==> src/rtl/radix4_divider.sv <==
`default_nettype none
// ============================================================================
//  Module      : radix4_divider
//  Description : Iterative radix-4 integer divider (RISC-V DIV/DIVU/REM/REMU)
//                with valid/ready handshakes, early-out on short dividends.
//                Optional last-result cache: define RADIX4_DIVIDER_CACHE_EN.
//  Revision    : 1.0 - initial release
// ============================================================================
module radix4_divider #(
    parameter int WIDTH = 32
) (
    input  logic             clk,
    input  logic             rst,
    input  logic             in_valid,
    output logic             in_ready,
    input  logic [WIDTH-1:0] dividend,
    input  logic [WIDTH-1:0] divisor,
    input  logic             is_signed,
    output logic             out_valid,
    input  logic             out_ready,
    output logic [WIDTH-1:0] quotient,
    output logic [WIDTH-1:0] remainder
);

    localparam int              c_CW   = $clog2(WIDTH);
    localparam int              c_NW   = c_CW + 1;
    localparam logic [c_NW-1:0] c_HALF = c_NW'(WIDTH / 2);
    localparam logic [WIDTH-1:0] c_MIN = {1'b1, {(WIDTH-1){1'b0}}};

    localparam logic [1:0] c_IDLE   = 2'd0;
    localparam logic [1:0] c_PREP   = 2'd1;
    localparam logic [1:0] c_DIVIDE = 2'd2;
    localparam logic [1:0] c_DONE   = 2'd3;

    logic [1:0]       r_state, w_next;
    logic [WIDTH-1:0] r_dvd, r_dvs;
    logic             r_signed, r_sign_q, r_sign_r;
    logic [WIDTH-1:0] r_rem, r_shift, r_quo;
    logic [WIDTH+1:0] r_d1, r_d2, r_d3;
    logic [c_NW-1:0]  r_cnt;
    logic [WIDTH-1:0] r_quotient, r_remainder;

    logic [WIDTH-1:0] w_abs_dvd, w_abs_dvs;
    logic [c_CW-1:0]  w_msb;
    logic [c_NW-1:0]  w_n;
    logic [c_NW:0]    w_shamt;
    logic             w_div0, w_ovf, w_zero, w_special, w_hit;
    logic [WIDTH+1:0] w_trial;
    logic [1:0]       w_digit;
    logic [WIDTH-1:0] w_rem_next, w_q_next;
    logic             w_last, w_load;
    logic [WIDTH-1:0] w_res_q, w_res_r;

    assign quotient  = r_quotient;
    assign remainder = r_remainder;

    // ---------------- FSM: state register ----------------
    always_ff @(posedge clk) begin
        if (rst) r_state <= c_IDLE;
        else     r_state <= w_next;
    end

    // ---------------- FSM: next state ----------------
    always_comb begin
        w_next = r_state;
        case (r_state)
            c_IDLE:   if (in_valid)              w_next = c_PREP;
            c_PREP:   w_next = (w_special || w_hit) ? c_DONE : c_DIVIDE;
            c_DIVIDE: if (w_last)                w_next = c_DONE;
            c_DONE:   if (out_ready)             w_next = c_IDLE;
            default:  w_next = c_IDLE;
        endcase
    end

    // ---------------- FSM: outputs ----------------
    always_comb begin
        in_ready  = (r_state == c_IDLE) && !rst;
        out_valid = (r_state == c_DONE);
    end

    // Operand magnitudes and the trimmed iteration count
    always_comb begin
        w_abs_dvd = (r_signed && r_dvd[WIDTH-1]) ? -r_dvd : r_dvd;
        w_abs_dvs = (r_signed && r_dvs[WIDTH-1]) ? -r_dvs : r_dvs;
        w_msb = '0;
        for (int i = 0; i < WIDTH; i++) begin
            if (w_abs_dvd[i]) w_msb = c_CW'(i);
        end
        w_n     = ({1'b0, w_msb} + c_NW'(2)) >> 1;
        w_shamt = {c_HALF - w_n, 1'b0};
    end

    assign w_div0    = (r_dvs == '0);
    assign w_ovf     = r_signed && (r_dvd == c_MIN) && (r_dvs == '1);
    assign w_zero    = (w_abs_dvd == '0);
    assign w_special = w_div0 || w_ovf || w_zero;

    // One radix-4 step: pick the largest multiple that fits
    always_comb begin
        w_trial = {r_rem, r_shift[WIDTH-1:WIDTH-2]};
        if (w_trial >= r_d3) begin
            w_digit    = 2'd3;
            w_rem_next = w_trial[WIDTH-1:0] - r_d3[WIDTH-1:0];
        end else if (w_trial >= r_d2) begin
            w_digit    = 2'd2;
            w_rem_next = w_trial[WIDTH-1:0] - r_d2[WIDTH-1:0];
        end else if (w_trial >= r_d1) begin
            w_digit    = 2'd1;
            w_rem_next = w_trial[WIDTH-1:0] - r_d1[WIDTH-1:0];
        end else begin
            w_digit    = 2'd0;
            w_rem_next = w_trial[WIDTH-1:0];
        end
        w_q_next = (r_quo << 2) | {{(WIDTH-2){1'b0}}, w_digit};
    end

    assign w_last = (r_state == c_DIVIDE) && (r_cnt == c_NW'(1));

`ifdef RADIX4_DIVIDER_CACHE_EN
    logic             r_c_valid, r_c_sgn;
    logic [WIDTH-1:0] r_c_dvd, r_c_dvs, r_c_quo, r_c_rem;

    assign w_hit = r_c_valid && (r_c_dvd == r_dvd) && (r_c_dvs == r_dvs)
                   && (r_c_sgn == r_signed);

    always_ff @(posedge clk) begin
        if (rst) begin
            r_c_valid <= 1'b0;
            r_c_sgn   <= 1'b0;
            r_c_dvd   <= '0;
            r_c_dvs   <= '0;
            r_c_quo   <= '0;
            r_c_rem   <= '0;
        end else if (w_load && !w_hit) begin
            r_c_valid <= 1'b1;
            r_c_sgn   <= r_signed;
            r_c_dvd   <= r_dvd;
            r_c_dvs   <= r_dvs;
            r_c_quo   <= w_res_q;
            r_c_rem   <= w_res_r;
        end
    end
`else
    assign w_hit = 1'b0;
`endif

    // Final result selection, including the sign fix-up
    always_comb begin
        w_load  = 1'b0;
        w_res_q = w_q_next;
        w_res_r = w_rem_next;
        if (r_state == c_PREP) begin
            w_load = w_special || w_hit;
            if (w_hit) begin
`ifdef RADIX4_DIVIDER_CACHE_EN
                w_res_q = r_c_quo;
                w_res_r = r_c_rem;
`endif
            end else if (w_div0) begin
                w_res_q = '1;
                w_res_r = r_dvd;
            end else if (w_ovf) begin
                w_res_q = c_MIN;
                w_res_r = '0;
            end else begin
                w_res_q = '0;
                w_res_r = '0;
            end
        end else if (w_last) begin
            w_load  = 1'b1;
            w_res_q = r_sign_q ? -w_q_next : w_q_next;
            w_res_r = r_sign_r ? -w_rem_next : w_rem_next;
        end
    end

    // ---------------- Datapath ----------------
    always_ff @(posedge clk) begin
        if (rst) begin
            r_dvd       <= '0;
            r_dvs       <= '0;
            r_signed    <= 1'b0;
            r_sign_q    <= 1'b0;
            r_sign_r    <= 1'b0;
            r_rem       <= '0;
            r_shift     <= '0;
            r_quo       <= '0;
            r_d1        <= '0;
            r_d2        <= '0;
            r_d3        <= '0;
            r_cnt       <= '0;
            r_quotient  <= '0;
            r_remainder <= '0;
        end else begin
            if (r_state == c_IDLE && in_valid) begin
                r_dvd    <= dividend;
                r_dvs    <= divisor;
                r_signed <= is_signed;
            end
            if (r_state == c_PREP) begin
                r_sign_q <= r_signed & (r_dvd[WIDTH-1] ^ r_dvs[WIDTH-1]);
                r_sign_r <= r_signed & r_dvd[WIDTH-1];
                r_rem    <= '0;
                r_quo    <= '0;
                r_shift  <= w_abs_dvd << w_shamt;
                r_d1     <= {2'b00, w_abs_dvs};
                r_d2     <= {1'b0, w_abs_dvs, 1'b0};
                r_d3     <= {2'b00, w_abs_dvs} + {1'b0, w_abs_dvs, 1'b0};
                r_cnt    <= w_n;
            end
            if (r_state == c_DIVIDE) begin
                r_rem   <= w_rem_next;
                r_quo   <= w_q_next;
                r_shift <= r_shift << 2;
                r_cnt   <= r_cnt - c_NW'(1);
            end
            if (w_load) begin
                r_quotient  <= w_res_q;
                r_remainder <= w_res_r;
            end
        end
    end

endmodule
`default_nettype wire
==> config.mk <==
export PLATFORM = asap7
export DESIGN_NAME = radix4_divider
export DESIGN_NICKNAME = d
export VERILOG_FILES = /design/src/rtl/radix4_divider.sv
export SDC_FILE = /design/constraint.sdc
export NUM_CORES = 1
export LEC_CHECK = 0
export BUFFER_PORTS_ARGS = -buffer_cell BUFx4_ASAP7_75t_R
export CORE_MARGIN = 2
export CORE_UTILIZATION = 25
export CORNER = WC
export CTS_CLUSTER_DIAMETER = 15
export DETAILED_ROUTE_END_ITERATION = 7
export HOLD_SLACK_MARGIN = 10.0
export PLACE_DENSITY = 0.53
export SLEW_MARGIN = 0
export SYNTH_ARGS = -nofsm -noshare
export SYNTH_HDL_FRONTEND = slang
export SYNTH_SLANG_ARGS = --single-unit
==> constraint.sdc <==
# times in ps, capacitances in fF
create_clock -name clk -period 1120 [get_ports clk]
set_input_delay 224 -clock clk [delete_from_list [all_inputs] [get_ports clk]]
set_output_delay 224 -clock clk [all_outputs]
set_load 10 [all_outputs]
==> asap7_excerpts/config.mk <==
# Some lines of asap7/config.mk
# The design's config.mk overrides what is set with ?=.
export DONT_USE_CELLS          = *x1p*_ASAP7* *xp*_ASAP7*
export DONT_USE_CELLS          += SDF* ICG*
export IO_PLACER_H             ?= M4
export IO_PLACER_V             ?= M5
export MIN_ROUTING_LAYER       ?= M2
export MIN_CLK_ROUTING_LAYER   ?= M4
export MAX_ROUTING_LAYER       ?= M7
==> asap7_excerpts/tech.lef <==
# Some lines of asap7/lef/asap7_tech_1x_201209.lef
LAYER M2
  TYPE ROUTING ;
  DIRECTION HORIZONTAL ;
  WIDTH 0.018 ;
  PITCH 0.045 0.036 ;
END M2
LAYER M3
  TYPE ROUTING ;
  DIRECTION VERTICAL ;
  PITCH 0.036 ;
  WIDTH 0.018 ;
END M3
LAYER M4
  TYPE ROUTING ;
  DIRECTION HORIZONTAL ;
  PITCH 0.048 ;
  WIDTH 0.024 ;
END M4
LAYER M5
  TYPE ROUTING ;
  DIRECTION VERTICAL ;
  PITCH 0.048 ;
  WIDTH 0.024 ;
END M5
LAYER M6
  TYPE ROUTING ;
  DIRECTION HORIZONTAL ;
  PITCH 0.064 ;
  WIDTH 0.032 ;
END M6
LAYER M7
  TYPE ROUTING ;
  DIRECTION VERTICAL ;
  PITCH 0.064 ;
  WIDTH 0.032 ;
  TYPE ROUTING ;
  DIRECTION VERTICAL ;
END M7
# Some lines of asap7/lef/asap7sc7p5t_28_R_1x_220121a.lef
SITE asap7sc7p5t
  CLASS CORE ;
  SIZE 0.054 BY 0.270 ;
END asap7sc7p5t
==> asap7_excerpts/setRC.tcl <==
# Some lines of asap7/setRC.tcl
# Resistance in kohm and capacitance in fF, per um of wire. Final timing uses extracted values instead.
set_layer_rc -layer M2 -resistance 4.62311E-02 -capacitance 1.84542E-01
set_layer_rc -layer M3 -resistance 3.63251E-02 -capacitance 1.53955E-01
set_layer_rc -layer M4 -resistance 2.03083E-02 -capacitance 1.89434E-01
set_layer_rc -layer M5 -resistance 1.93005E-02 -capacitance 1.71593E-01
set_layer_rc -layer M6 -resistance 1.18619E-02 -capacitance 1.76146E-01
set_layer_rc -layer M7 -resistance 1.25311E-02 -capacitance 1.47030E-01
set_wire_rc -signal -resistance 3.23151E-02 -capacitance 1.73323E-01
set_wire_rc -clock -resistance 5.13971E-02 -capacitance 1.44549E-01
==> asap7_excerpts/cells.lib <==
/* Excerpt of the cell library that the flow read, with its values unchanged. Cells: for some kinds
   of gate, the type with the most instances after synthesis of run 1. It also covers part of the
   worst setup path after layout of run 1. Delay tables are given for some arcs of that path. Where
   several tables fit an arc's edges, the slowest sets its delay; tables that set no delay on this
   path are left out. All files have the units and conditions of the first. Other cells, attributes
   and tables are omitted. */
/* asap7/lib/NLDM/asap7sc7p5t_AO_RVT_SS_nldm_211120.lib.gz */
library (asap7sc7p5t_AO_RVT_SS_nldm_211120) {
  delay_model : table_lookup;
  capacitive_load_unit (1,ff);
  leakage_power_unit : "1pW";
  time_unit : "1ps";
  voltage_unit : "1V";
  input_threshold_pct_fall : 50;
  input_threshold_pct_rise : 50;
  nom_temperature : 100;
  nom_voltage : 0.63;
  output_threshold_pct_fall : 50;
  output_threshold_pct_rise : 50;
  slew_lower_threshold_pct_fall : 10;
  slew_lower_threshold_pct_rise : 10;
  slew_upper_threshold_pct_fall : 90;
  slew_upper_threshold_pct_rise : 90;
  operating_conditions (PVT_0P63V_100C) {
    process : 1;
    temperature : 100;
    voltage : 0.63;
  }
  cell (AO21x1_ASAP7_75t_R) {
    area : 0.08748;
    leakage_power () {
      value : 1595.57;
    }
    pin (Y) {
      direction : output;
      function : "(A1 * A2) + (B)";
    }
    pin (A1) {
      direction : input;
      capacitance : 0.514506;
      rise_capacitance : 0.514506;
      fall_capacitance : 0.50706;
    }
    pin (A2) {
      direction : input;
      capacitance : 0.528252;
      rise_capacitance : 0.528014;
      fall_capacitance : 0.528252;
    }
    pin (B) {
      direction : input;
      capacitance : 0.529141;
      rise_capacitance : 0.525341;
      fall_capacitance : 0.529141;
    }
  }
}
/* asap7/lib/NLDM/asap7sc7p5t_INVBUF_RVT_SS_nldm_220122.lib.gz */
library (asap7sc7p5t_INVBUF_RVT_SS_nldm_211120) {
  cell (BUFx2_ASAP7_75t_R) {
    area : 0.0729;
    leakage_power () {
      value : 1885.9;
    }
    pin (Y) {
      direction : output;
      function : "A";
    }
    pin (A) {
      direction : input;
      capacitance : 0.5065;
      rise_capacitance : 0.5065;
      fall_capacitance : 0.506375;
    }
  }
}
/* asap7/lib/NLDM/asap7sc7p5t_SEQ_RVT_SS_nldm_220123.lib */
library (asap7sc7p5t_SEQ_RVT_SS_nldm_220123) {
  cell (DFFHQNx1_ASAP7_75t_R) {
    area : 0.2916;
    leakage_power () {
      value : 3148.24;
    }
    pin (QN) {
      direction : output;
      function : "IQN";
    }
    pin (CLK) {
      direction : input;
      capacitance : 0.446638;
      rise_capacitance : 0.446567;
      fall_capacitance : 0.446638;
    }
    pin (D) {
      direction : input;
      capacitance : 0.524726;
      rise_capacitance : 0.524726;
      fall_capacitance : 0.518657;
    }
    ff (IQN,IQNN) {
      clocked_on : "CLK";
      next_state : "!D";
    }
  }
}
/* asap7/lib/NLDM/asap7sc7p5t_SIMPLE_RVT_SS_nldm_211120.lib.gz */
library (asap7sc7p5t_SIMPLE_RVT_SS_nldm_211120) {
  lu_table_template (delay_template_7x7_x1) {
    variable_1 : input_net_transition;
    variable_2 : total_output_net_capacitance;
  }
  cell (MAJx2_ASAP7_75t_R) {
    area : 0.13122;
    pin (Y) {
      direction : output;
      function : "(A * B) + (A * C) + (B * C)";
      timing () {
        related_pin : "C";
        timing_sense : positive_unate;
        timing_type : combinational;
        when : "(!A * B)";
        cell_fall (delay_template_7x7_x1) {
          index_1 ("5, 10, 20, 40, 80, 160, 320");
          index_2 ("1.44, 2.88, 5.76, 11.52, 23.04, 46.08, 92.16");
          values ( \
            "40.892, 46.3358, 55.2101, 70.5393, 99.1305, 155.212, 266.898", \
            "42.5983, 48.054, 56.9269, 72.2497, 100.85, 156.93, 268.613", \
            "45.5792, 51.0205, 59.9099, 75.2304, 103.833, 159.921, 271.606", \
            "50.9122, 56.3438, 65.2047, 80.5372, 109.147, 165.239, 276.917", \
            "59.708, 65.3224, 74.3325, 89.5988, 118.186, 174.247, 285.928", \
            "71.9974, 77.8851, 87.4384, 103.326, 132.225, 188.419, 300.038", \
            "87.7974, 94.3095, 104.759, 121.036, 150.263, 206.916, 318.54" \
          );
        }
      }
    }
    pin (A) {
      direction : input;
      capacitance : 0.55588;
      rise_capacitance : 0.555594;
      fall_capacitance : 0.55588;
    }
    pin (B) {
      direction : input;
      capacitance : 1.04623;
      rise_capacitance : 1.03783;
      fall_capacitance : 1.04623;
    }
    pin (C) {
      direction : input;
      capacitance : 0.882621;
      rise_capacitance : 0.882621;
      fall_capacitance : 0.880914;
    }
  }
  cell (OR3x2_ASAP7_75t_R) {
    area : 0.10206;
    pin (Y) {
      direction : output;
      function : "(A) + (B) + (C)";
      timing () {
        related_pin : "C";
        timing_sense : positive_unate;
        timing_type : combinational;
        cell_rise (delay_template_7x7_x1) {
          index_1 ("5, 10, 20, 40, 80, 160, 320");
          index_2 ("1.44, 2.88, 5.76, 11.52, 23.04, 46.08, 92.16");
          values ( \
            "23.2836, 28.5539, 38.179, 56.8727, 93.8949, 167.757, 315.317", \
            "25.0373, 30.2509, 39.8945, 58.6036, 95.6604, 169.52, 317.091", \
            "28.8027, 33.9953, 43.6296, 62.3555, 99.4145, 173.28, 320.857", \
            "35.7237, 40.8909, 50.5149, 69.2507, 106.324, 180.211, 327.797", \
            "45.6803, 51.0223, 60.7352, 79.4262, 116.511, 190.396, 337.997", \
            "59.4615, 65.0903, 74.6134, 93.571, 130.603, 204.598, 352.089", \
            "77.6029, 83.8754, 94.0496, 112.696, 149.959, 224.207, 371.98" \
          );
        }
      }
    }
    pin (A) {
      direction : input;
      capacitance : 0.54974;
      rise_capacitance : 0.54974;
      fall_capacitance : 0.548778;
    }
    pin (B) {
      direction : input;
      capacitance : 0.50876;
      rise_capacitance : 0.501622;
      fall_capacitance : 0.50876;
    }
    pin (C) {
      direction : input;
      capacitance : 0.538296;
      rise_capacitance : 0.529822;
      fall_capacitance : 0.538296;
    }
  }
}
After elaboration in Yosys (flattened, before gate mapping). Index checks and enable logic that the tools add are counted.

Reduce and logical (&&, ||, !) cells: 16. Add/subtract/negate cells: 11. Equality and inequality tests: 9. Magnitude comparators: 3. Bitwise logic cells: 4. Muxes and demuxes: 62. Shift-type cells: 1.

Operators by type and width (number): 32-bit 2-to-1 mux (18); 5-bit 2-to-1 mux (30); 32-bit negation (4); 32-bit subtractor (3); 32-bit == test, second input constant (2); 32-bit zero test (2); 32-bit by 33-bit adder with 34-bit output (1); 34-bit by 32-bit greater-or-equal comparator with 1-bit output (1); 34-bit by 33-bit greater-or-equal comparator with 1-bit output (1); 34-bit greater-or-equal comparator (1); 32-bit by 2-bit bitwise OR with 32-bit output (1); 32-bit by 7-bit << shifter with 32-bit output (1); 30-bit 2-to-1 mux (1); 6-bit 2-to-1 mux (2); 2-bit 2-to-1 mux (5); 2-bit case mux with 4 select lines (1); 1-bit logical AND (7); 5-bit by 2-bit adder with 6-bit output, second input constant (1); 6-bit by 1-bit == test with 1-bit output, second input constant (1); 5-bit by 5-bit subtractor with 6-bit output, first input constant (1); 6-bit by 1-bit subtractor with 6-bit output, second input constant (1); 1-bit 2-to-1 mux (5); 2-bit == test, second input constant (2); 2-bit inequality test, second input constant (2); 10 further kinds (12).

Flip-flop bits (word level): 299. Input bits: 69. Logic and storage cells: 121.

Depth between registers and ports, before layout. Gate-level depths: netlist of run 1.

Word-level depth: 38. Gate-level depth with buffers: 21. Gate-level depth less buffers: 19.

Worst setup path after synthesis of run 1. OpenSTA, ideal clock, no wires.

Kind: register to register. From: reg r_d3[0]. To: reg r_quotient[31] (netlist: quotient[31]). Setup slack: 39.2 ps. Stages on the path, launching flop included: 21. Required time: 1090.2 ps. Buffers on the path: 2. Setup time: 29.8 ps. Data arrival time: 1050.9 ps. Cells stage by stage: DFFHQNx1 -> INVx1 -> AND2x2 -> FAx1 -> MAJx2 -> MAJx2 -> OA211x2 -> AO21x2 -> AO21x2 -> AO21x2 -> AOI211x1 -> BUFx6f -> BUFx12f -> AND5x1 -> AND3x1 -> AND3x1 -> AND3x1 -> AO21x1 -> XNOR2x2 -> OA211x2 -> AOI211x1.

Cells in the longest elaborated chain, start to end: 7.

Ends and longest elaborated chain: from (decl) (RTL line 39) `logic [WIDTH+1:0] r_d1, r_d2, r_d3;`; from (signal assigned) (RTL line 207) `r_d3 <= {2'b00, w_abs_dvs} + {1'b0, w_abs_dvs, 1'b0};`; 34-bit greater-or-equal comparator (RTL line 101) `if (w_trial >= r_d3) begin`; 2-bit 2-to-1 mux (RTL line 101); 32-bit by 2-bit bitwise OR with 32-bit output (RTL line 114) `w_q_next = (r_quo << 2) | {{(WIDTH-2){1'b0}}, w_digit};`; 32-bit negation (RTL line 171) `w_res_q = r_sign_q ? -w_q_next : w_q_next;`; 32-bit 2-to-1 mux (RTL line 171); 32-bit 2-to-1 mux (RTL line 169) `end else if (w_last) begin`; 32-bit 2-to-1 mux (RTL line 152) `if (r_state == c_PREP) begin`; to (signal assigned) (RTL line 217) `r_quotient <= w_res_q;`; to (decl) (RTL line 41) `logic [WIDTH-1:0] r_quotient, r_remainder;`.

Every way passes these cells. A chain may end at the register's enable or synchronous reset.

Final worst setup path of run 1.
From: reg r_d3[0]. To: reg r_remainder[28] (netlist: remainder[28]).

Cells in the longest elaborated chain, start to end: 6.

Ends and longest elaborated chain: 32-bit subtractor / 34-bit greater-or-equal comparator (equally long branches) (RTL line 103, 101); 32-bit 2-to-1 mux (*) (RTL line 101); 32-bit negation (RTL line 172) `w_res_r = r_sign_r ? -w_rem_next : w_rem_next;`; 32-bit 2-to-1 mux (RTL line 172); 32-bit 2-to-1 mux (*) (RTL line 169); 32-bit 2-to-1 mux (*) (RTL line 152); to (signal assigned) (RTL line 218) `r_remainder <= w_res_r;`; to (decl) (RTL line 41).

Mark *: on every way between the ends. The rest lies on a longest branch, timed or not.

Use of the excerpt's cells after synthesis of run 1.
Cells by type: AO21x1 (number 376, area 32.892 um2); BUFx2 (number 357, area 26.025 um2); DFFHQNx1 (number 298, area 86.897 um2); MAJx2 (number 50, area 6.561 um2); OR3x2 (number 2, area 0.204 um2); types not in the excerpt (50) (number 2438, area 266.085 um2); all cells (number 3521, area 418.665 um2).

Cell delays on the worst setup path of the routed design of run 1. With extracted wires. A load is pins plus wire; the timer also models wire resistance, so a delay can differ from the table's value at that load.

Kind: register to register. Launch clock arrival: 141.9 ps.

Arc by arc: DFFHQNx1 (arc CLK to QN, transitions rise to fall, input wire delay 0.0 ps, slew at the input 23.4 ps, fanout 2, output load 1.26 fF, cell delay 81.8 ps, arrival at the output 223.7 ps); INVx1 (arc A to Y, transitions fall to rise, input wire delay 0.1 ps, slew at the input 37.4 ps, fanout 2, output load 1.26 fF, cell delay 24.3 ps, arrival at the output 248.1 ps); AND2x2 (arc A to Y, transitions rise to rise, input wire delay 0.1 ps, slew at the input 28.4 ps, fanout 2, output load 3.19 fF, cell delay 41.0 ps, arrival at the output 289.1 ps); FAx1 (arc CI to CON, transitions rise to fall, input wire delay 0.3 ps, slew at the input 31.2 ps, fanout 2, output load 1.72 fF, cell delay 37.7 ps, arrival at the output 327.2 ps); MAJx2 (arc C to Y, transitions fall to fall, input wire delay 0.1 ps, slew at the input 54.3 ps, fanout 1, output load 1.30 fF, cell delay 53.5 ps, arrival at the output 380.7 ps); MAJx2 (arc C to Y, transitions fall to fall, input wire delay 0.2 ps, slew at the input 20.0 ps, fanout 3, output load 2.14 fF, cell delay 48.2 ps, arrival at the output 429.1 ps); OA211x2 (arc A1 to Y, transitions fall to fall, input wire delay 0.2 ps, slew at the input 24.2 ps, fanout 4, output load 4.23 fF, cell delay 63.5 ps, arrival at the output 492.7 ps); AO21x2 (arc A2 to Y, transitions fall to fall, input wire delay 0.9 ps, slew at the input 39.9 ps, fanout 3, output load 3.47 fF, cell delay 52.7 ps, arrival at the output 546.3 ps); AO21x2 (arc A1 to Y, transitions fall to fall, input wire delay 0.8 ps, slew at the input 28.8 ps, fanout 4, output load 3.96 fF, cell delay 52.1 ps, arrival at the output 599.3 ps); AO21x2 (arc A2 to Y, transitions fall to fall, input wire delay 0.7 ps, slew at the input 31.4 ps, fanout 5, output load 5.14 fF, cell delay 54.6 ps, arrival at the output 654.6 ps); AO211x2 (arc A2 to Y, transitions fall to fall, input wire delay 1.6 ps, slew at the input 38.4 ps, fanout 15, output load 13.46 fF, cell delay 72.7 ps, arrival at the output 728.8 ps); BUFx3 (arc A to Y, transitions fall to fall, input wire delay 6.0 ps, slew at the input 85.2 ps, fanout 7, output load 5.25 fF, cell delay 56.9 ps, arrival at the output 791.8 ps); AO21x1 (arc B to Y, transitions fall to fall, input wire delay 0.6 ps, slew at the input 28.2 ps, fanout 1, output load 1.10 fF, cell delay 39.2 ps, arrival at the output 831.6 ps); OAI22x1 (arc B2 to Y, transitions fall to rise, input wire delay 0.1 ps, slew at the input 19.0 ps, fanout 4, output load 3.92 fF, cell delay 42.1 ps, arrival at the output 873.7 ps); AND4x2 (arc B to Y, transitions rise to rise, input wire delay 0.7 ps, slew at the input 76.0 ps, fanout 5, output load 4.22 fF, cell delay 79.4 ps, arrival at the output 953.9 ps); AND4x2 (arc D to Y, transitions rise to rise, input wire delay 0.2 ps, slew at the input 48.0 ps, fanout 3, output load 3.26 fF, cell delay 68.6 ps, arrival at the output 1022.7 ps); AO21x1 (arc A2 to Y, transitions rise to rise, input wire delay 0.9 ps, slew at the input 40.6 ps, fanout 2, output load 1.96 fF, cell delay 43.5 ps, arrival at the output 1067.1 ps); OA21x2 (arc B to Y, transitions rise to rise, input wire delay 0.2 ps, slew at the input 37.1 ps, fanout 3, output load 2.36 fF, cell delay 43.1 ps, arrival at the output 1110.4 ps); AND5x1 (arc E to Y, transitions rise to rise, input wire delay 0.2 ps, slew at the input 31.3 ps, fanout 1, output load 0.84 fF, cell delay 64.4 ps, arrival at the output 1175.1 ps); OR3x2 (arc C to Y, transitions rise to rise, input wire delay 0.1 ps, slew at the input 30.0 ps, fanout 1, output load 0.65 fF, cell delay 29.4 ps, arrival at the output 1204.5 ps).

Data arrival time: 1204.6 ps. Required time: 1233.2 ps. Setup slack: 28.6 ps.

==> results of run 1 <==
## per-stage QoR
step	instance area, um^2	setup slack [ps]
2_1_floorplan	419	39.2
3_3_place_gp	420	3.93
3_5_place_dp	420	1.42
4_1_cts	431	19.1
5_1_grt	431	3.66
6_report	431	28.6
## flip-flops by register name, summed over array words and instances, names as in the netlist, 6 cells and up
register	cells
remainder	32
r_dvd	32
r_d1	31
r_quo	30
r_shift	32
r_dvs	32
r_rem	32
r_d3	34
r_cnt	6
quotient	32
## worst max-delay path, delay by kind of cell (launching register included)
kind / cells / cell delay [ps]
AO/OA/AOI/OAI: 9 / 463
AND/OR/NAND/NOR: 5 / 283
adder cells (fa/ha/maj): 3 / 139
flip-flops: 1 / 82
buffers and inverters: 2 / 81
## logic make-up (layout without fill, tap and decap cells)
family,Yosys count,after routing,synth area share (%)
compound gates,1165,1165,32.2
fa+ha+maj,53,53,1.71
simple gates,992,992,21.8
flops,298,298,20.8
buf+inv,675,554,10.6
xor+xnor,338,338,13.0
## cells in the final DEF (no fill, tap or decap), types with 34 or more instances in the layout
master,instances
BUFx2,103
AO22x1,34
AOI21x1,58
NOR2x1,95
OA21x2,142
XNOR2x2,253
NAND2x1,223
AND2x2,249
AO221x1,42
OR3x1,82
AO21x1,376
AOI211x1,43
OR2x2,96
OAI22x1,40
DFFHQNx1,295
BUFx4,134
MAJx2,50
OAI21x1,66
OA211x2,251
INVx1,243
AND3x1,117
XOR2x2,81
AND4x1,46
## routing by layer
layer | routed length, um | vias to the layer above | track usage [%]
M7 | 0 | - | 0
M5 | 233 | 0 | 0.910
M6 | 0 | 0 | 0
M4 | 1120 | 124 | 1.95
M2 | 5350 | 18300 | 17.6
M1 | - | 11900 | -
M3 | 5840 | 1652 | 13.9
## layout make-up
| class | instances | area (um^2) | share of cell area, % |
|---|---|---|---|
| tap | 376 | 11.0 | 2.54 |
| clock buffer | 33 | 9.11 | 2.11 |
| timing repair buffer | 257 | 23.3 | 5.41 |
| inverter | 255 | 11.5 | 2.66 |
| multi-input combinational | 2548 | 288 | 66.7 |
| sequential | 298 | 87.0 | 20.2 |
| clock inverter | 9 | 1.72 | 0.399 |
## repair_timing
| action | 4_1_cts | 5_1_grt |
|---|---|---|
| gates resized for setup | 1 | 4 |
| hold endpoints to repair | 0 | 0 |
| hold buffers | 0 | 0 |
| endpoints found under the setup margin | 4 | 5 |
| pin swaps | 0 | 1 |
## how the worst min path moves through the flow
stage                        to  slack (ps)
detailed placement  r_shift[13]          84
finish              quotient[4]          85
global placement    quotient[5]          87
CTS                 quotient[4]          87
global route        r_shift[13]          89
floorplan           r_shift[15]          81
==> summary.md, run 1 <==
| Metric | Value |
|---|---|
| HP Class | reg -> reg |
| CP max stage cell | DFFHQNx1 |
| Worst-Skew Late Latency | 144 ps |
| Row Count | 150 |
| Post-synth top area share | around a fifth |
| Worst path cell trace | INVx1 > AND2x2 > FAx1 > MAJx2 > MAJx2 > OA211x2 > AO21x2 > AO21x2 > AO21x2 > AO211x2 > BUFx3 > AO21x1 > OAI22x1 > AND4x2 > AND4x2 > AO21x1 > OA21x2 > AND5x1 > OR3x2 |
| Fillers | 7229 |
| CTS tree | built |
| WP data required | 1233 ps |
| Top FF cell, synth | DFFHQNx1 |
| Max cap viols | 0 |
| DRT Pass-1 Iters | 5 |
| Grt total ovfl | 0 |
| Final Skew | 17.2 ps |
| Crit Reg-Reg Startpoint | r_d3[0] |
| Post-synth cell types | 55 |
| Top area cells in the synthesized netlist | DFFHQNx1, XNOR2x2, AO21x1, OA211x2, BUFx2 |
| Ant diodes | 0 |
| Post-DP HPWL | about 9700 um |
| Final WL | 12500 um |
| RePlAce Congestion | 0.592 |
| Synthesized Nets | 3593 |
| Die H | between 40 and 50 um |
| Mapped Cells | 3521 |
| Fin nets | 3455 |
| Vias in the first global route | ~27000 |
| Run status | finished, final reports clean |
| Share of layout cells above drive strength 1 | ~45% |
| Io pins | ~140 |
| Hold path depth | 1 |
| HP Start | quotient[4] |
| Slowest stage delay, CP | 82 ps |
| R2r worst-path depth | 19 |
| Starting Density | 25.3% |
| Routed via count | 32000 |
| Top cells by count, synth | AO21x1, BUFx2, DFFHQNx1 |
| R2r setup slk | 29 ps |
| Worst path most repeated cell | AO21x2 |
| Worst rel slew slack | 24.8% |
| CTS Sinks | 298 |
| Setup Crit Path Kind | reg -> reg |
| CP Max Fanout | 15 |
| Starting DRT DRC Count | 881 |
| Antenna-violating nets left | 0 |
| Syn. warnings | 1 |
| Post-synthesis cell area | between 400 and 500 um^2 |
| Longest Clk Path Bufs | 3 |
| Fin Setup TNS | 0 ps |
| CP startpoint kind | flip-flop |
| Most common cell in the netlist | AO21x1 |
| Via/cell ratio | ~8.5 |
| Die X | 44.9 um |
| Fin util | roughly a quarter |
| H-tree levels | 1 |
| Overall Global Routing Usage | 7.11% |
| Slew Viols, Final | 0 |
| Die area | 0.00202 mm^2 |
| Area grow syn2layout | 2.97% |
| Root Driver | BUFx8 |
| Worst slew pin tran | 241 ps |
| Cell accounting for the most synthesized area | DFFHQNx1 |
| Minimum clock period | 1091 ps |
| Final hold violations | 0 |
| Syn_area_per_cell | ~0.12 um^2 |
| CORE AREA | 0.00165 mm^2 |
| WP data arrival | 1205 ps |
| Post-CTS setup buffer count | 0 |
| Async SR Flop Fraction | 0% |
| RSZ-0062 raised after global routing | false |
| DR DRC count | 0 |
| Final setup viols | 0 |
| Largest net degree at the start of global routing | 88 |
| Number of buffers added on ports | 134 |
| Finished Layout Cells | between 3000 and 4000 |
| Reg clk slew, reported paths | roughly 23 ps |
| Dpl cells | 3734 |
| Worst Hold Slack | between 80 and 90 ps |
| Reg2Reg Capture Point | remainder[28] |
| First-pass GRT wire length | 17800 um |
| Worst Setup End Kind | flip-flop |
| Register area share after synthesis | ~21% |
| Final Cycle Share | 97.4% |
| Synth Register Bits | approximately 300 |
| F_max | a little over 900 MHz |
| Worst Setup SP | r_d3[0] |
| CTS buffer count | 23 |
| Critical Path End | remainder[28] |
| Wirelength per Cell | between 3 and 4 um |
Power of run 1 is left out: the tool's default activity adds up to more than one toggle a clock period on the data nets, which glitch-free logic cannot reach.
==> run 2, diff against run 1 <==
--- a/config.mk
+++ b/config.mk
@@ -13,7 +13,9 @@
 export DETAILED_ROUTE_END_ITERATION = 7
 export HOLD_SLACK_MARGIN = 10.0
 export PLACE_DENSITY = 0.53
+export REMOVE_ABC_BUFFERS = 1
 export SLEW_MARGIN = 0
 export SYNTH_ARGS = -nofsm -noshare
 export SYNTH_HDL_FRONTEND = slang
 export SYNTH_SLANG_ARGS = --single-unit
+export TNS_END_PERCENT = 20
==> constraint.sdc (replaced) <==
# times in ps, capacitances in fF
create_clock -name clk -period 1120 [get_ports clk]
set_input_delay 56 -clock clk [delete_from_list [all_inputs] [get_ports clk]]
set_output_delay 56 -clock clk [all_outputs]
set_load 10 [all_outputs]
==> run 2 against run 1 <==
  * Sequential share of layout area shrank 0.40 points
  * Worst setup slack gained 8.3 ps
  * Clock skew grew 2.0 ps
  * Critical endpoint is now remainder[29]
==> summary.md, run 2 (same netlist as run 1, synthesis figures left out) <==
| Metric | Value |
|---|---|
| Run status | finished, final reports clean |
| CTS tree | built |
| DRT Pass-1 Iters | 4 (-1) |
| Io pins | 135 (unchanged) |
| First-pass GRT wire length | 17400 um (-2.1%) |
| F_max | 923 MHz (+0.76%) |
| Dpl ws | 14.1 ps (+12.6 ps) |
| Wl on M2 | 5130 um (-4.2%) |
| Vias in the first global route | 27600 (+0.66%) |
| Critical Path End | remainder[29] |
| Crit Reg-Reg Startpoint | r_d3[0] |
| Worst Setup SP | r_d3[0] |
| Dpl cells | 3730 (-0.11%) |
| Finished Layout Cells | 3904 (+3.4%) |
| Max reg flops | 34 (unchanged) |
| Minimum clock period | 1083 ps (-8.27 ps) |
| Die X | 44.9 um (unchanged) |
| Final Cycle Share | 96.7% (-0.74 points) |
| Routed via count | 31900 (-0.22%) |
| Post-DP HPWL | 9410 um (-3.5%) |
| Final Skew | 19.3 ps (+2.05 ps) |
| RSZ-0062 raised after global routing | false |
| Root Driver | BUFx8 |
| Final setup viols | 0 (unchanged) |
| Worst slew pin tran | 256 ps (+15.4 ps) |
| Starting DRT DRC Count | 738 (-16%) |
| Reg2Reg Capture Point | remainder[29] |
| Antenna-violating nets left | 0 (unchanged) |
| R2r setup slk | 37 ps (+8 ps) |
| WP data required | 1235 ps (+2 ps) |
| Starting Density | 25.3% (unchanged) |
| CORE AREA | 0.00165 mm^2 (unchanged) |
| Row Count | 150 (unchanged) |
| Commonest non-fill, non-tap cell in the layout | AO21x1 |
| Reg with most FFs | r_d3 |
| HP Class | in -> reg |
| Wirelength per Cell | 3.10 um (-6.6%) |
| Wire length on M4 | 1040 um (-6.9%) |
| CP Max Fanout | 22 (+7) |
| Setup Crit Path Kind | reg -> reg |
| Worst rel slew slack | 20.0% (-4.8 points) |
| RePlAce Congestion | 0.583 (-1.5%) |
| DR DRC count | 0 (unchanged) |
| Slew Viols, Final | 0 (unchanged) |
| Die H | 44.9 um (unchanged) |
| M3 Wirelength | 5720 um (-2.1%) |
| Reg clk slew, reported paths | 28 ps (+4 ps) |
| Overall Global Routing Usage | 6.90% (-0.21 points) |
| CTS buffer count | 22 (-4.3%) |
| WP data arrival | 1198 ps (-7 ps) |
| R2r worst-path depth | 19 (unchanged) |
| Worst Setup End Kind | flip-flop |
| Largest net degree at the start of global routing | 86 (-2.3%) |
| Hold path depth | 3 (+2) |
| Final hold violations | 0 (unchanged) |
| Number of buffers added on ports | 134 (unchanged) |
| CP startpoint kind | flip-flop |
| Grt total ovfl | 0 (unchanged) |
| Area grow syn2layout | 5.04% |
| Final WL | 12100 um (-3.4%) |
| Final Cell Area | 440 um^2 (+2.0%) |
| Ant diodes | 0 (unchanged) |
| Via/cell ratio | 8.17 (-3.5%) |
| Die area | 0.00202 mm^2 (unchanged) |
| Post-DP Area | 420 um^2 (about the same) |
| Worst-Skew Late Latency | 144 ps (about the same) |
| Fin nets | 3584 (+3.7%) |
| Max cap viols | 0 (unchanged) |
| Most frequent cells in the layout | AO21x1, DFFHQNx1, XNOR2x2 |
| CTS Sinks | 298 (unchanged) |
| H-tree levels | 1 (unchanged) |
| Longest Clk Path Bufs | 3 (unchanged) |
| Worst setup margin | 36.9 ps (+8.27 ps) |
| Share of layout cells above drive strength 1 | 46.9% (+1.9 points) |
## run 2: changes by cell type in the layout (fill, tap and decap cells not counted), moves of 2 or more
cell | previous run | this run
BUFx3 | 13 | 11
BUFx24 | 3 | 0
BUFx5 | 8 | 10
BUFx2 | 103 | 232
INVx6 | 3 | 0
INVx3 | 3 | 6
BUFx6f | 2 | 4
## run 2: worst min-delay path by stage
stage | from | endpoint | slack [ps]
2_1_floorplan | rst | r_cnt[5] | 47
3_3_place_gp | r_shift[13] | r_shift[13] | 85
3_5_place_dp | r_shift[13] | r_shift[13] | 84
4_1_cts | rst | quotient[8] | 11
5_1_grt | rst | quotient[1] | 14
6_report | rst | quotient[3] | 21
## run 2: worst max-delay path, stage by stage (launching register included)
cell and delay [ps]:
DFFHQNx1 84, INVx1 24, AND2x2 40, FAx1 40, MAJx2 53, MAJx2 48
OA211x2 53, AO21x2 47, AO21x2 51, AO21x2 58, AOI211x1 39, BUFx6f 50
AND3x1 46, OR3x1 47, AND4x1 78, AND3x2 84, AO31x2 56, AND2x2 43
AND5x1 63, AO211x2 35
## run 2: what timing repair did
item | 4_1_cts | 5_1_grt
endpoints found under the setup margin | 0 | 6
gates resized for setup | 0 | 1
endpoints found under the hold margin | 85 | 0
hold buffers | 134 | 0
setup buffers | 0 | 0
## run 2: per-stage QoR
step	hold slack, ps	util (%)	TNS, ps
after floorplan	47.3	-	-106499
after global placement	84.8	25.4	0
after detailed placement	84.4	25.4	0
after CTS	11.2	26.6	0
after global routing	14.2	26.6	0
final	20.6	26.6	0
## run 2: cell type report
type	count	area, um^2
tap	376	11.0
timing repair buffer	387	33.0
sequential	298	86.9
multi-input combinational	2548	287
clock inverter	10	2.29
fill	7406	1210
inverter	255	11.5
clock buffer	30	7.64
## run 2: routing by layer
| metal | global-route usage [%] | vias up | part of all wire (%) |
|---|---|---|---|
| M7 | 0 | - | 0 |
| M1 | - | 12200 | - |
| M6 | 0 | 0 | 0 |
| M4 | 1.67 | 154 | 8.6 |
| M2 | 17.1 | 18000 | 42 |
| M3 | 13.7 | 1555 | 47 |
| M5 | 0.861 | 0 | 1.8 |
Power of run 2 is left out for the same reason.
==> run 3, diff against run 2 <==
==> constraint.sdc (replaced) <==
# times in ps, capacitances in fF
create_clock -name clk -period 1120 [get_ports clk]
set_input_delay 168 -clock clk [delete_from_list [all_inputs] [get_ports clk]]
set_output_delay 168 -clock clk [all_outputs]
set_load 10 [all_outputs]
==> run 3 against run 2 <==
  * Critical path depth down 4
  * Count of clock-buffer cells in the layout up 1
  * Sequential cell count unchanged
  * Fmax about the same
  * Hold slack better by 46 ps
  * Core utilization down 0.53 points
  * Largest cell class unchanged
  * Clock skew up 0.66 ps
  * First-iteration DRC count up 5.8%
==> summary.md, run 3 (same netlist as run 1, synthesis figures left out) <==
| Metric | Value |
|---|---|
| Share of layout cells above drive strength 1 | 45.0% (-1.9 points) |
| H-tree levels | 1 (unchanged) |
| Slew Viols, Final | 0 (unchanged) |
| Die H | 44.9 um (unchanged) |
| Wire length on M4 | 1050 um (+0.58%) |
| CP Max Fanout | 13 (-41%) |
| R2r worst-path depth | 15 (-4) |
| Routed via count | 31500 (-1.3%) |
| Finished Layout Cells | 3779 (-3.2%) |
| Crit Reg-Reg Startpoint | r_dvd[0] |
| Starting Density | 25.3% (unchanged) |
| Most frequent cells in the layout | AO21x1, DFFHQNx1, XNOR2x2 |
| Reg2Reg Capture Point | r_shift[30] |
| CTS tree | built |
| GR Util M3 | 14.0% (+0.27 points) |
| Worst rel slew slack | 14.7% (-5.3 points) |
| Worst Setup End Kind | flip-flop |
| Fin Setup TNS | 0 ps (unchanged) |
| Dpl cells | 3736 (+0.16%) |
| First-pass GRT wire length | 17400 um (-0.20%) |
| Post-DP Area | 421 um^2 (+0.11%) |
| Critical Path End | r_shift[30] |
| Ant diodes | 0 (unchanged) |
| R2r setup slk | 37 ps (about the same) |
| Max reg flops | 34 (unchanged) |
| CTS Sinks | 298 (unchanged) |
| Die area | 0.00202 mm^2 (unchanged) |
| F_max | 923 MHz (about the same) |
| Antenna-violating nets left | 0 (unchanged) |
| Final hold violations | 0 (unchanged) |
| Area grow syn2layout | 2.95% |
| Io pins | 135 (unchanged) |
| Wl on M2 | 5110 um (-0.35%) |
| RSZ-0062 raised after global routing | false |
| Via/cell ratio | 8.33 (+2.0%) |
| Overall Global Routing Usage | 6.93% (+0.033 points) |
| CORE AREA | 0.00165 mm^2 (unchanged) |
| Worst Setup SP | r_dvd[0] |
| Final setup viols | 0 (unchanged) |
| Grt total ovfl | 0 (unchanged) |
| Final Cell Area | 431 um^2 (-2.0%) |
| Final Skew | 19.9 ps (+0.658 ps) |
| HP Class | in -> reg |
| GR Util M2 | 17.1% (-0.081 points) |
| Final Cycle Share | 96.7% (about the same) |
| Reg with most FFs | r_d3 |
| M4 Usage GRT | 1.62% (-0.045 points) |
| M3 Wirelength | 5830 um (+1.9%) |
| Number of buffers added on ports | 134 (unchanged) |
| Vias in the first global route | 27200 (-1.4%) |
| Starting DRT DRC Count | 781 (+5.8%) |
| Max cap viols | 0 (unchanged) |
| Root Driver | BUFx8 |
| DRT Pass-1 Iters | 4 (unchanged) |
| Worst slew pin tran | 273 ps (+16.9 ps) |
| Post-DP HPWL | 9490 um (+0.88%) |
| Busiest grt layer | M2 |
| Row Count | 150 (unchanged) |
| CP startpoint kind | flip-flop |
| Minimum clock period | 1083 ps (+0.239 ps) |
| Fin nets | 3460 (-3.5%) |
| Final WL | 12200 um (+0.76%) |
| RePlAce Congestion | 0.578 (-0.99%) |
| Reg clk slew, reported paths | 26 ps (-2 ps) |
| Commonest non-fill, non-tap cell in the layout | AO21x1 |
| DR DRC count | 0 (unchanged) |
| Cts hold-fix bufs | 0 (-100%) |
| WP data required | 1236 ps (about the same) |
| Largest net degree at the start of global routing | 92 (+7.0%) |
| Run status | finished, final reports clean |
| Longest Clk Path Bufs | 3 (unchanged) |
| Wirelength per Cell | 3.23 um (+4.1%) |
| Setup Crit Path Kind | reg -> reg |
| Die X | 44.9 um (unchanged) |
| Worst-Skew Late Latency | 145 ps (about the same) |
| CTS buffer count | 22 (unchanged) |
| WP data arrival | 1200 ps (+2 ps) |
-- run 3: changes by cell type in the layout (fill, tap and decap cells not counted), sizes merged --
cell	delta
BUF	-123
CKINVDC	-2
-- run 3: worst max-delay path, cell delays in order, from the launching register on --
cell      delay (ps)
DFFHQNx1         114
AND5x2            83
AND5x2           100
AND3x2            72
AO21x1            47
XNOR2x2           60
OA211x2           54
OA21x2            37
OR3x1             68
AO21x2            75
BUFx2             58
AO21x1            50
AO22x1            44
AO221x1           52
AO221x1           56
OA211x2           72
-- run 3: worst min path at each step --
stage	from	to	slack [ps]	cells after the start
after floorplan	r_shift[15]	r_shift[15]	80	1
after global placement	r_shift[15]	r_shift[15]	85	1
after detailed placement	quotient[7]	quotient[7]	85	1
after CTS	out_ready	r_state[1]	61	2
after global routing	out_ready	r_state[1]	60	2
final	out_ready	r_state[1]	67	2
-- run 3: per-stage QoR --
step	util (%)	worst slack, ps	hold WS [ps]
after floorplan	-	-799	80.3
after global placement	25.4	19.7	85.1
after detailed placement	25.4	20.8	84.8
after CTS	26.1	21.9	61.3
after global routing	26.1	12.9	60.0
final	26.1	36.6	66.8
-- run 3: layout make-up --
class	instances	area, um^2
fill	7322	1220
inverter	255	11.5
timing repair buffer	263	24.1
tap	376	11.0
multi-input combinational	2548	287
clock inverter	8	1.63
sequential	298	86.9
clock buffer	31	8.43
-- run 3: repair_timing --
item                       CTS  global route
setup buffers                4             0
resized for setup            0             2
setup endpoints to repair    1             6
pin swaps                    1             0
-- run 3: metal layers --
layer / part of all wire [%] / up-vias
M1: - / 11900
M2: 42 / 17800
M3: 48 / 1578
M4: 8.6 / 141
M5: 1.8 / 0
M6: 0 / 0
M7: 0 / -
Power of run 3 is left out for the same reason.
